## src/rtl/dmem_wr_arbiter_if.sv

```systemverilog
// Producer/RAM-side bundle of the DMEM write arbiter.
interface dmem_wr_arbiter_if #(
  parameter int unsigned NUM_CH     = 2,
  parameter int unsigned DATA_W     = 256,
  parameter int unsigned ADDR_W     = 11,
  parameter int unsigned FIFO_DEPTH = 4
);
  localparam int unsigned CH_W  = (NUM_CH > 1) ? $clog2(NUM_CH) : 1;
  localparam int unsigned LVL_W = $clog2(FIFO_DEPTH) + 1;

  logic [NUM_CH-1:0]        ch_valid;
  logic [NUM_CH-1:0]        ch_ready;
  logic [NUM_CH*ADDR_W-1:0] ch_addr;
  logic [NUM_CH*DATA_W-1:0] ch_data;
  logic [NUM_CH-1:0]        ch_auto;
  logic [NUM_CH*ADDR_W-1:0] ch_base;
  logic [NUM_CH-1:0]        ch_load;
  logic                     hold;
  logic                     mem_wren;
  logic [ADDR_W-1:0]        mem_addr;
  logic [DATA_W-1:0]        mem_data;
  logic [CH_W-1:0]          mem_ch;
  logic [NUM_CH*LVL_W-1:0]  ch_level;
  logic                     idle;

  // Producers and the stall source drive the requests; they observe the RAM side.
  modport master (
    output ch_valid, ch_addr, ch_data, ch_auto, ch_base, ch_load, hold,
    input  ch_ready, mem_wren, mem_addr, mem_data, mem_ch, ch_level, idle
  );

  // The arbiter consumes requests and drives the RAM write port.
  modport slave (
    input  ch_valid, ch_addr, ch_data, ch_auto, ch_base, ch_load, hold,
    output ch_ready, mem_wren, mem_addr, mem_data, mem_ch, ch_level, idle
  );
endinterface

```

## src/rtl/dmem_wr_arbiter.sv

```systemverilog
// Multi-channel DMEM write front-end: per-channel FIFOs, round-robin pop,
// one registered RAM write per cycle, optional auto-increment addressing.
module dmem_wr_arbiter #(
  parameter int unsigned NUM_CH     = 2,
  parameter int unsigned DATA_W     = 256,
  parameter int unsigned ADDR_W     = 11,
  parameter int unsigned FIFO_DEPTH = 4
) (
  input logic             clk,
  input logic             rst_n,
  dmem_wr_arbiter_if.slave bus
);
  localparam int unsigned CH_W  = (NUM_CH > 1) ? $clog2(NUM_CH) : 1;
  localparam int unsigned LVL_W = $clog2(FIFO_DEPTH) + 1;
  localparam int unsigned PTR_W = $clog2(FIFO_DEPTH);

  logic [LVL_W-1:0]  level      [NUM_CH];
  logic [PTR_W-1:0]  wr_ptr     [NUM_CH];
  logic [PTR_W-1:0]  rd_ptr     [NUM_CH];
  logic [ADDR_W-1:0] cnt        [NUM_CH];
  logic [ADDR_W-1:0] push_addr  [NUM_CH];
  logic [ADDR_W-1:0] fifo_addr  [NUM_CH][FIFO_DEPTH];
  logic [DATA_W-1:0] fifo_data  [NUM_CH][FIFO_DEPTH];
  logic [NUM_CH-1:0] push;
  logic [NUM_CH-1:0] pop;
  logic [CH_W-1:0]   last_grant;
  logic [CH_W-1:0]   grant;
  logic              grant_vld;

  // Ready/level/idle status derived from the registered FIFO levels.
  always_comb begin
    logic any;
    any          = 1'b0;
    bus.ch_ready = '0;
    bus.ch_level = '0;
    for (int i = 0; i < NUM_CH; i++) begin
      bus.ch_ready[i]                 = (level[i] < LVL_W'(FIFO_DEPTH));
      bus.ch_level[i*LVL_W +: LVL_W] = level[i];
      if (level[i] != '0) any = 1'b1;
    end
    bus.idle = !any && !bus.mem_wren;
  end

  // Push qualification and the address stored with each pushed entry.
  always_comb begin
    push = '0;
    for (int i = 0; i < NUM_CH; i++) begin
      push[i] = bus.ch_valid[i] & bus.ch_ready[i];
      if (bus.ch_auto[i])
        push_addr[i] = bus.ch_load[i] ? bus.ch_base[i*ADDR_W +: ADDR_W] : cnt[i];
      else
        push_addr[i] = bus.ch_addr[i*ADDR_W +: ADDR_W];
    end
  end

  // Round-robin grant: first non-empty channel after the last one served.
  always_comb begin
    int idx;
    grant_vld = 1'b0;
    grant     = '0;
    pop       = '0;
    idx       = 0;
    if (!bus.hold) begin
      for (int k = 0; k < NUM_CH; k++) begin
        idx = (int'(last_grant) + 1 + k) % int'(NUM_CH);
        if (!grant_vld && level[CH_W'(idx)] != '0) begin
          grant_vld = 1'b1;
          grant     = CH_W'(idx);
        end
      end
    end
    if (grant_vld) pop[grant] = 1'b1;
  end

  // FIFO storage; contents need no reset since levels gate every read.
  always_ff @(posedge clk) begin
    for (int i = 0; i < NUM_CH; i++) begin
      if (push[i]) begin
        fifo_addr[i][wr_ptr[i]] <= push_addr[i];
        fifo_data[i][wr_ptr[i]] <= bus.ch_data[i*DATA_W +: DATA_W];
      end
    end
  end

  // FIFO pointers, levels and per-channel address counters.
  always_ff @(posedge clk or negedge rst_n) begin
    if (!rst_n) begin
      for (int i = 0; i < NUM_CH; i++) begin
        level[i]  <= '0;
        wr_ptr[i] <= '0;
        rd_ptr[i] <= '0;
        cnt[i]    <= '0;
      end
    end else begin
      for (int i = 0; i < NUM_CH; i++) begin
        if (push[i]) wr_ptr[i] <= wr_ptr[i] + PTR_W'(1);
        if (pop[i])  rd_ptr[i] <= rd_ptr[i] + PTR_W'(1);
        level[i] <= level[i] + LVL_W'(push[i]) - LVL_W'(pop[i]);
        if (bus.ch_load[i])
          cnt[i] <= bus.ch_base[i*ADDR_W +: ADDR_W] + ADDR_W'(push[i] & bus.ch_auto[i]);
        else if (push[i] && bus.ch_auto[i])
          cnt[i] <= cnt[i] + ADDR_W'(1);
      end
    end
  end

  // Arbitration pointer and registered RAM write port.
  always_ff @(posedge clk or negedge rst_n) begin
    if (!rst_n) begin
      last_grant   <= CH_W'(NUM_CH - 1);
      bus.mem_wren <= 1'b0;
      bus.mem_addr <= '0;
      bus.mem_data <= '0;
      bus.mem_ch   <= '0;
    end else begin
      bus.mem_wren <= grant_vld;
      if (grant_vld) begin
        last_grant   <= grant;
        bus.mem_addr <= fifo_addr[grant][rd_ptr[grant]];
        bus.mem_data <= fifo_data[grant][rd_ptr[grant]];
        bus.mem_ch   <= grant;
      end
    end
  end
endmodule

```

## src/flat_wrapper.sv

```systemverilog
// flat-port wrapper written by rule: the top's interface ports become plain ports
module dmem_wr_arbiter_flat 
#(
  parameter int unsigned NUM_CH     = 2,
  parameter int unsigned DATA_W     = 256,
  parameter int unsigned ADDR_W     = 11,
  parameter int unsigned FIFO_DEPTH = 4
)
  (clk, rst_n, bus_ch_valid, bus_ch_addr, bus_ch_data, bus_ch_auto, bus_ch_base, bus_ch_load, bus_hold, bus_ch_ready, bus_mem_wren, bus_mem_addr, bus_mem_data, bus_mem_ch, bus_ch_level, bus_idle);
  dmem_wr_arbiter_if #(.NUM_CH(NUM_CH), .DATA_W(DATA_W), .ADDR_W(ADDR_W), .FIFO_DEPTH(FIFO_DEPTH)) bus_i ();
  input logic clk;
  input logic rst_n;
  input wire logic [$bits(bus_i.ch_valid)-1:0] bus_ch_valid;
  input wire logic [$bits(bus_i.ch_addr)-1:0] bus_ch_addr;
  input wire logic [$bits(bus_i.ch_data)-1:0] bus_ch_data;
  input wire logic [$bits(bus_i.ch_auto)-1:0] bus_ch_auto;
  input wire logic [$bits(bus_i.ch_base)-1:0] bus_ch_base;
  input wire logic [$bits(bus_i.ch_load)-1:0] bus_ch_load;
  input wire logic [$bits(bus_i.hold)-1:0] bus_hold;
  output wire logic [$bits(bus_i.ch_ready)-1:0] bus_ch_ready;
  output wire logic [$bits(bus_i.mem_wren)-1:0] bus_mem_wren;
  output wire logic [$bits(bus_i.mem_addr)-1:0] bus_mem_addr;
  output wire logic [$bits(bus_i.mem_data)-1:0] bus_mem_data;
  output wire logic [$bits(bus_i.mem_ch)-1:0] bus_mem_ch;
  output wire logic [$bits(bus_i.ch_level)-1:0] bus_ch_level;
  output wire logic [$bits(bus_i.idle)-1:0] bus_idle;
  assign bus_i.ch_valid = bus_ch_valid;
  assign bus_i.ch_addr = bus_ch_addr;
  assign bus_i.ch_data = bus_ch_data;
  assign bus_i.ch_auto = bus_ch_auto;
  assign bus_i.ch_base = bus_ch_base;
  assign bus_i.ch_load = bus_ch_load;
  assign bus_i.hold = bus_hold;
  assign bus_ch_ready = bus_i.ch_ready;
  assign bus_mem_wren = bus_i.mem_wren;
  assign bus_mem_addr = bus_i.mem_addr;
  assign bus_mem_data = bus_i.mem_data;
  assign bus_mem_ch = bus_i.mem_ch;
  assign bus_ch_level = bus_i.ch_level;
  assign bus_idle = bus_i.idle;
  dmem_wr_arbiter #(.NUM_CH(NUM_CH), .DATA_W(DATA_W), .ADDR_W(ADDR_W), .FIFO_DEPTH(FIFO_DEPTH)) u_core (.clk(clk), .rst_n(rst_n), .bus(bus_i));
endmodule
```

## config.mk

```make
export PLATFORM = ihp-sg13g2
export DESIGN_NAME = dmem_wr_arbiter_flat
export DESIGN_NICKNAME = d
export VERILOG_FILES = /design/src/rtl/dmem_wr_arbiter_if.sv /design/src/rtl/dmem_wr_arbiter.sv /design/src/flat_wrapper.sv
export SDC_FILE = /design/constraint.sdc
export NUM_CORES = 2
export LEC_CHECK = 0
export BUFFER_PORTS_ARGS = -buffer_cell sg13g2_buf_2
export CAP_MARGIN = 30
export CORE_MARGIN = 17
export CORE_UTILIZATION = 60
export DETAILED_ROUTE_END_ITERATION = 7
export PLACE_DENSITY_LB_ADDON = 0.05
export SLEW_MARGIN = 20
export SYNTH_ARGS = -nofsm -noshare
export SYNTH_HDL_FRONTEND = slang
export SYNTH_SLANG_ARGS = --single-unit
```

## constraint.sdc

```tcl
create_clock -name clk -period 1.41 [get_ports clk]
set_input_delay 0.2115 -clock clk [delete_from_list [all_inputs] [get_ports clk]]
set_output_delay 0.2115 -clock clk [all_outputs]
set_load 0.005 [all_outputs]
```

# Word-level counts from Yosys, hierarchy flattened
# Memory sizes are Yosys's and may differ from the RTL's.
# Cells that the tools add are included.
[classes]
n_bitwise = 10
reduce_logical = 16
n_addsub = 14
n_lt_le_gt_ge = 12
muxes = 47
[ops]
columns = ["operator", "count"]
rows = [
  ["two-way mux 1024 bit", 2],
  ["demux 256 bit (select 2 bit)", 2],
  ["two-way mux 256 bit", 4],
  ["binary-select mux 256 bit (select 2 bit)", 1],
  ["two-way mux 11 bit", 12],
  ["two-way mux 44 bit", 2],
  ["demux 11 bit (select 2 bit)", 2],
  ["adder 11 x 1 -> 11 bit, second input constant", 2],
  ["adder 11 bit", 2],
  ["binary-select mux 11 bit (select 2 bit)", 1],
  ["two-way mux 1 bit", 12],
  ["two-way mux 3 bit", 4],
  ["nonzero test 3 bit", 4],
  [">= comparator 3 bit, second input constant", 3],
  ["inverter 2 -> 3 bit", 3],
  ["adder 2 x 1 -> 2 bit, second input constant", 4],
  ["two-way mux 2 bit", 4],
  ["logical AND 1 bit", 7],
  ["adder 3 x 1 -> 3 bit", 2],
  ["less-than comparator 3 x 1 -> 1 bit, second input constant", 2],
  ["less-than comparator 3 bit, second input constant", 2],
  ["subtractor 3 x 1 -> 3 bit", 2],
  ["bitwise AND 1 bit", 4],
  [">= comparator 1 x 2 -> 1 bit, second input constant", 2],
  ["9 further kinds", 14],
]
[word_totals]
in_bits = 565
reg_bits = 306
mem_bits_rw = 2136
out_inout_bits = 278
memories = 2
[memory_table]
columns = ["name", "words", "word_bits", "rd", "rd_clocked_by_memory_dff", "write_ports", "line_no", "rtl"]
rows = [
  ["u_core.fifo_data", 2, 1024, 1, 0, 2, "dmem_wr_arbiter.sv:23", "logic [DATA_W-1:0] fifo_data [NUM_CH][FIFO_DEPTH];"],
  ["u_core.fifo_addr", 2, 44, 1, 0, 2, "dmem_wr_arbiter.sv:22", "logic [ADDR_W-1:0] fifo_addr [NUM_CH][FIFO_DEPTH];"],
]

# Longest topological paths before layout
[logic_depth]
ltp_word = 20
depth_mapped = 12
mapped_depth_nobuf = 6

# Worst setup path after synthesis
# No wires, ideal clock.
[synth_timing]
path_kind = "register to register"
startpoint = "reg u_core.level (netlist bit u_core.bus.ch_level[2])"
endpoint = "reg, netlist name u_core.bus.mem_addr[1]"
setup_slack_ns = 0.135
t_required_ns = 1.272
n_path_buf = 6
setup_ns = 0.138
t_arrival_ns = 1.136
synth_period_minus_slack_ns = 1.275
path_stages_with_launch = 12
path_cell_list = "dfrbpq_1 buf_8 or3_1 buf_4 nand3_1 buf_1 a21oi_2 buf_8 buf_16 buf_16 nand2_2 a221oi_1"
[synth_between]
elab_chain_len = 17
[synth_lines]
columns = ["item", "line_no", "rtl"]
rows = [
  ["start: declaration", "dmem_wr_arbiter.sv:17", "logic [LVL_W-1:0] level [NUM_CH];"],
  ["start signal: indexed assignment", "dmem_wr_arbiter.sv:98", "level[i] <= level[i] + LVL_W'(push[i]) - LVL_W'(pop[i]);"],
  ["two-way mux 3 bit (implied by the code) (2 in series)", "dmem_wr_arbiter.sv:66", "if (!grant_vld && level[CH_W'(idx)] != '0) begin"],
  ["nonzero test 3 bit", "dmem_wr_arbiter.sv:66", ""],
  ["two-way mux 1 bit", "dmem_wr_arbiter.sv:66", ""],
  ["two-way mux 1 bit", "dmem_wr_arbiter.sv:63", "if (!bus.hold) begin"],
  ["zero test 1 bit", "dmem_wr_arbiter.sv:66", ""],
  ["logical AND 1 bit", "dmem_wr_arbiter.sv:66", ""],
  ["two-way mux 1 bit", "dmem_wr_arbiter.sv:66", ""],
  ["two-way mux 1 bit", "dmem_wr_arbiter.sv:63", ""],
  ["inverter 1 -> 2 bit (implied by the code)", "dmem_wr_arbiter.sv:119", "bus.mem_addr <= fifo_addr[grant][rd_ptr[grant]];"],
  ["two-way mux 2 bit (implied by the code) (3 in series)", "dmem_wr_arbiter.sv:119", ""],
  ["inverter 2 -> 3 bit (implied by the code)", "dmem_wr_arbiter.sv:119", ""],
  ["binary-select mux 11 bit (select 2 bit)", "dmem_wr_arbiter.sv:119", ""],
  ["two-way mux 11 bit (implied by the code) (2 in series)", "dmem_wr_arbiter.sv:119", ""],
]
# Parallel ways exist; a longest one is shown, timed or not. The select of a mux whose other input is x is not followed.
# A chain may end at the register's enable or synchronous reset.

# Worst setup path in the final report
[layout_timing]
startpoint = "reg u_core.level (netlist bit u_core.bus.ch_level[2])"
endpoint = "reg, netlist name u_core.bus.mem_data[84]"
[layout_between]
elab_chain_len = 17
[layout_lines]
columns = ["item", "line_no", "rtl"]
rows = [
  ["two-way mux 3 bit (implied by the code) (2 in series)", "dmem_wr_arbiter.sv:66", ""],
  ["nonzero test 3 bit", "dmem_wr_arbiter.sv:66", ""],
  ["two-way mux 1 bit", "dmem_wr_arbiter.sv:66", ""],
  ["two-way mux 1 bit", "dmem_wr_arbiter.sv:63", ""],
  ["zero test 1 bit", "dmem_wr_arbiter.sv:66", ""],
  ["logical AND 1 bit", "dmem_wr_arbiter.sv:66", ""],
  ["two-way mux 1 bit", "dmem_wr_arbiter.sv:66", ""],
  ["two-way mux 1 bit", "dmem_wr_arbiter.sv:63", ""],
  ["inverter 1 -> 2 bit (implied by the code)", "dmem_wr_arbiter.sv:120", "bus.mem_data <= fifo_data[grant][rd_ptr[grant]];"],
  ["two-way mux 2 bit (implied by the code) (3 in series)", "dmem_wr_arbiter.sv:120", ""],
  ["inverter 2 -> 3 bit (implied by the code)", "dmem_wr_arbiter.sv:120", ""],
  ["binary-select mux 256 bit (select 2 bit)", "dmem_wr_arbiter.sv:120", ""],
  ["two-way mux 256 bit (implied by the code) (2 in series)", "dmem_wr_arbiter.sv:120", ""],
]
# Parallel ways exist; a longest one is shown, timed or not. The select of a mux whose other input is x is not followed.

==> impl_metrics.py <==
metrics = {
    "run_status": {
        "outcome": "finished with violations",
        "violations": "fanout limit, setup timing",
    },
    "worst_setup_path": {
        "worstSetupEndpointType": "flip-flop",
        "path_max_fanout": 5,
        "crit_type": "reg2reg",
        "crit_arrival_ps": 1850,
        "cp-start-kind": "flip-flop",
        "slowest_delay_ps": 180,
        "crit_path_frequent_cell": "buf_16",
        "cp_slowest_cell": "dfrbpq_2",
        "crit_chain": "nor3_2 -> buf_1 -> o21ai_1 -> buf_2 -> a21oi_2 -> buf_16 -> buf_16 -> buf_16 -> buf_8 -> buf_16 -> nand2_2 -> a221oi_1",
        "critPathRequiredTime_ps": 1720,
    },
    "hold_path": {
        "hold_path.class": "in2reg",
    },
    "placed_design": {
        "gp_congestion": 0.553,
        "port_buffers": 842,
        "place_area_um2": 237000,
        "dpl.hpwl_mm": 370,
        "preCtsSetupSlack_ps": -272,
    },
    "detailed_routing": {
        "remaining_drc_errors": 0,
        "wire_per_inst_um": 36.5,
        "dr_wl_metal4_mm": 21.4,
        "postRouteWirelength_mm": 482,
        "dr_total_vias": 81700,
        "antenna_left": 0,
        "drtPass1Iterations": 6,
        "wl_metal3_mm": 210,
        "metal2_length_mm": 251,
        "viasPerCell": 6.19,
        "drtIter0Drc": 5468,
    },
    "synthesis": {
        "post_synth.cell_area_avg_um2": 22.6,
        "ys_seq_area_share_pct": 58.1,
        "yosys.cell_count.top_type": "mux2_1",
        "synth_top_area_share_pct": 58.1,
        "ys_seq_elements": 2442,
        "synth_ff_type": "dfrbpq_1",
        "synth_compound_area_share_pct": 6.96,
        "synth_mux_area_share_pct": 22.3,
        "yosys.area_share.simple_pct": 6.00,
        "synth_commonest_cells": "mux2_1, dfrbpq_1, buf_1",
        "synthTopCellsByArea": "dfrbpq_1, mux2_1, a221oi_1",
        "synth_cell_type_count": 37,
        "yosysTopAreaCell": "dfrbpq_1",
        "syn_area_um2": 206000,
        "synth-xor-area-share_pct": 0.353,
        "synth_comb_area_leader": "multiplexers",
        "syn_inst": 9107,
        "yosysWarningCount": 1,
    },
    "pwr": {
        "cellPowerDensity_nw_per_um2": 1030,
        "ir_worst_vdd_uv": 25400,
        "cellLeakagePower_uw": 7.12,
    },
    "sta": {
        "setup_tns_ps": -10540,
        "rsz0062_at_grt": "yes",
        "hold_viol": 0,
        "fmax_mhz": 651,
        "fin_crit_sh_pct": 109,
        "maxSlewViolCount": 0,
        "fin_skew_ps": 12.5,
        "tightest_slew_ps": 475,
        "relSlewSlack_pct": 81.1,
        "setup_violations": 341,
        "post-route-min-period_ps": 1540,
        "setup_slack_ps": -127,
        "drv_fanout": 1,
    },
    "clock_tree": {
        "cts.clk_slew.worst_paths_ps": 30,
        "cts_buffers": 387,
        "htree_levels": 6,
        "cts_tree": "built",
        "cts-root-buf": "buf_16",
        "clock_latency_ps": 470,
        "cts_max_path_buffers": 4,
        "clock_sinks": 2442,
    },
    "floorplan": {
        "rows": 154,
        "die-area_um2": 384000,
        "die_width_um": 620,
        "die_h_um": 620,
        "start_util_pct": 60.4,
        "tap_cells": 0,
        "core_um2": 341000,
        "boundaryPins": 843,
    },
    "finish": {
        "final_util_pct": 78.8,
        "final_area_um2": 268000,
        "n_fill_cell": 12000,
        "nNetsFinal": 13800,
        "seq_area_um2": 120000,
        "multi_input_area_um2": 73700,
        "area_growth_pct": 30.3,
        "drive_above_1_share_pct": 18.7,
    },
    "flow_run": {
        "timing.max_cap.violations": 0,
    },
    "global_route": {
        "grt_first_pass_wirelength_mm": 693,
        "grt_max_degree": 17,
        "track_usage_pct": 15.4,
        "grt.overflow.total": 0,
        "antenna_found_initial": 28,
        "grt_pass1_vias": 85200,
    },
}
state kept, by name, summed over array words and instances, names as in the netlist:
name,flops
u_core.bus.mem_addr,11
u_core.bus.mem_data,256
u_core.bus.mem_ch,1
u_core.rd_ptr,4
u_core.fifo_addr,88
u_core.bus.mem_wren,1
u_core.cnt,22
u_core.bus.ch_level,6
u_core.wr_ptr,4
u_core.last_grant,1
u_core.fifo_data,2048
stage by stage:
| step | hold WS (ps) | std cells | total power [uW] |
|---|---|---|---|
| global placement | 271 | 12200 | 206000 |
| floorplan | 260 | 11200 | 183000 |
| global route | 0.154 | 13200 | 285000 |
| CTS | 0.470 | 13200 | 273000 |
| detailed placement | 275 | 12200 | 209000 |
| finish | 125 | 13200 | 276000 |
worst paths after layout:
path | startpoint | to | slack [ps] | cells past startpoint
worst max-delay path | u_core.bus.ch_level[2] | u_core.bus.mem_data[84] | -130 | 12
max in group asynchronous | rst_n | u_core.bus.mem_data[199] | 380 | 5
worst min-delay path | bus_ch_valid[0] | u_core.wr_ptr[2] | 130 | 4
worst max register to register | u_core.bus.ch_level[2] | u_core.bus.mem_data[84] | -130 | 12
min in group asynchronous | rst_n | u_core.bus.mem_data[113] | 460 | 2
worst min register to register | u_core.fifo_addr[1][11] | u_core.fifo_addr[1][11] | 280 | 2
report_power, final:
group	total (uW)	switching [uW]	internal (uW)
clock	62800	21400	41500
sequential	149000	12400	137000
combinational	64600	28100	36500
cell families after synthesis:
family                    count (synthesis)
xor gates and xnor gates                 50
buffers and inverters                  1294
DFF                                    2442
other                                     1
muxes                                  2521
and+or+nand+nor                        1523
AOI/OAI and AO/OA                      1276
placed cells by master, fill, tap and decap left out, types with 420 or more instances in the layout:
cell type / netlist / final
dlygate4sd3_1: 0 / 540
tiehi: 1 / 2136
dfrbpq_1: 2442 / 2436
buf_16: 14 / 567
mux2_1: 2516 / 2516
o21ai_1: 420 / 420
nand2_1: 695 / 645
buf_1: 738 / 483
a221oi_1: 459 / 459
buf_2: 264 / 1131
layer usage:
metal,share of wire (%),GRT usage [%],up-vias
Metal5,0.11,0.00956,-
Metal4,4.4,0.833,80
Metal3,43,24.7,2626
Metal2,52,37.5,38900
Metal1,-,-,40200
critical path: cells and delay by family (launching register included):
family / cells / cell delay [ps]
AOI/OAI and AO/OA: 3 / 400
DFF: 1 / 180
and+or+nand+nor: 2 / 150
buffers and inverters: 7 / 630
timing repair:
action,CTS,global route
hold endpoints to repair,2077,2
resized for setup,113,355
setup buffers,11,39
endpoints found under the setup margin,653,531
hold buffers,539,1
pin swaps,35,207
cloned,0,0
layout make-up:
class                   count  share of cell area, %
flip-flops and latches   2442                   44.6
repair buffers           2832                   15.3
clock buffers             402                   6.80
inverters                  22                 0.0548
diodes                      5                 0.0101
multi-input cells        5370                   27.5
tie cells                2136                   5.78
No activity file was read; power rests on OpenSTA's default activity.
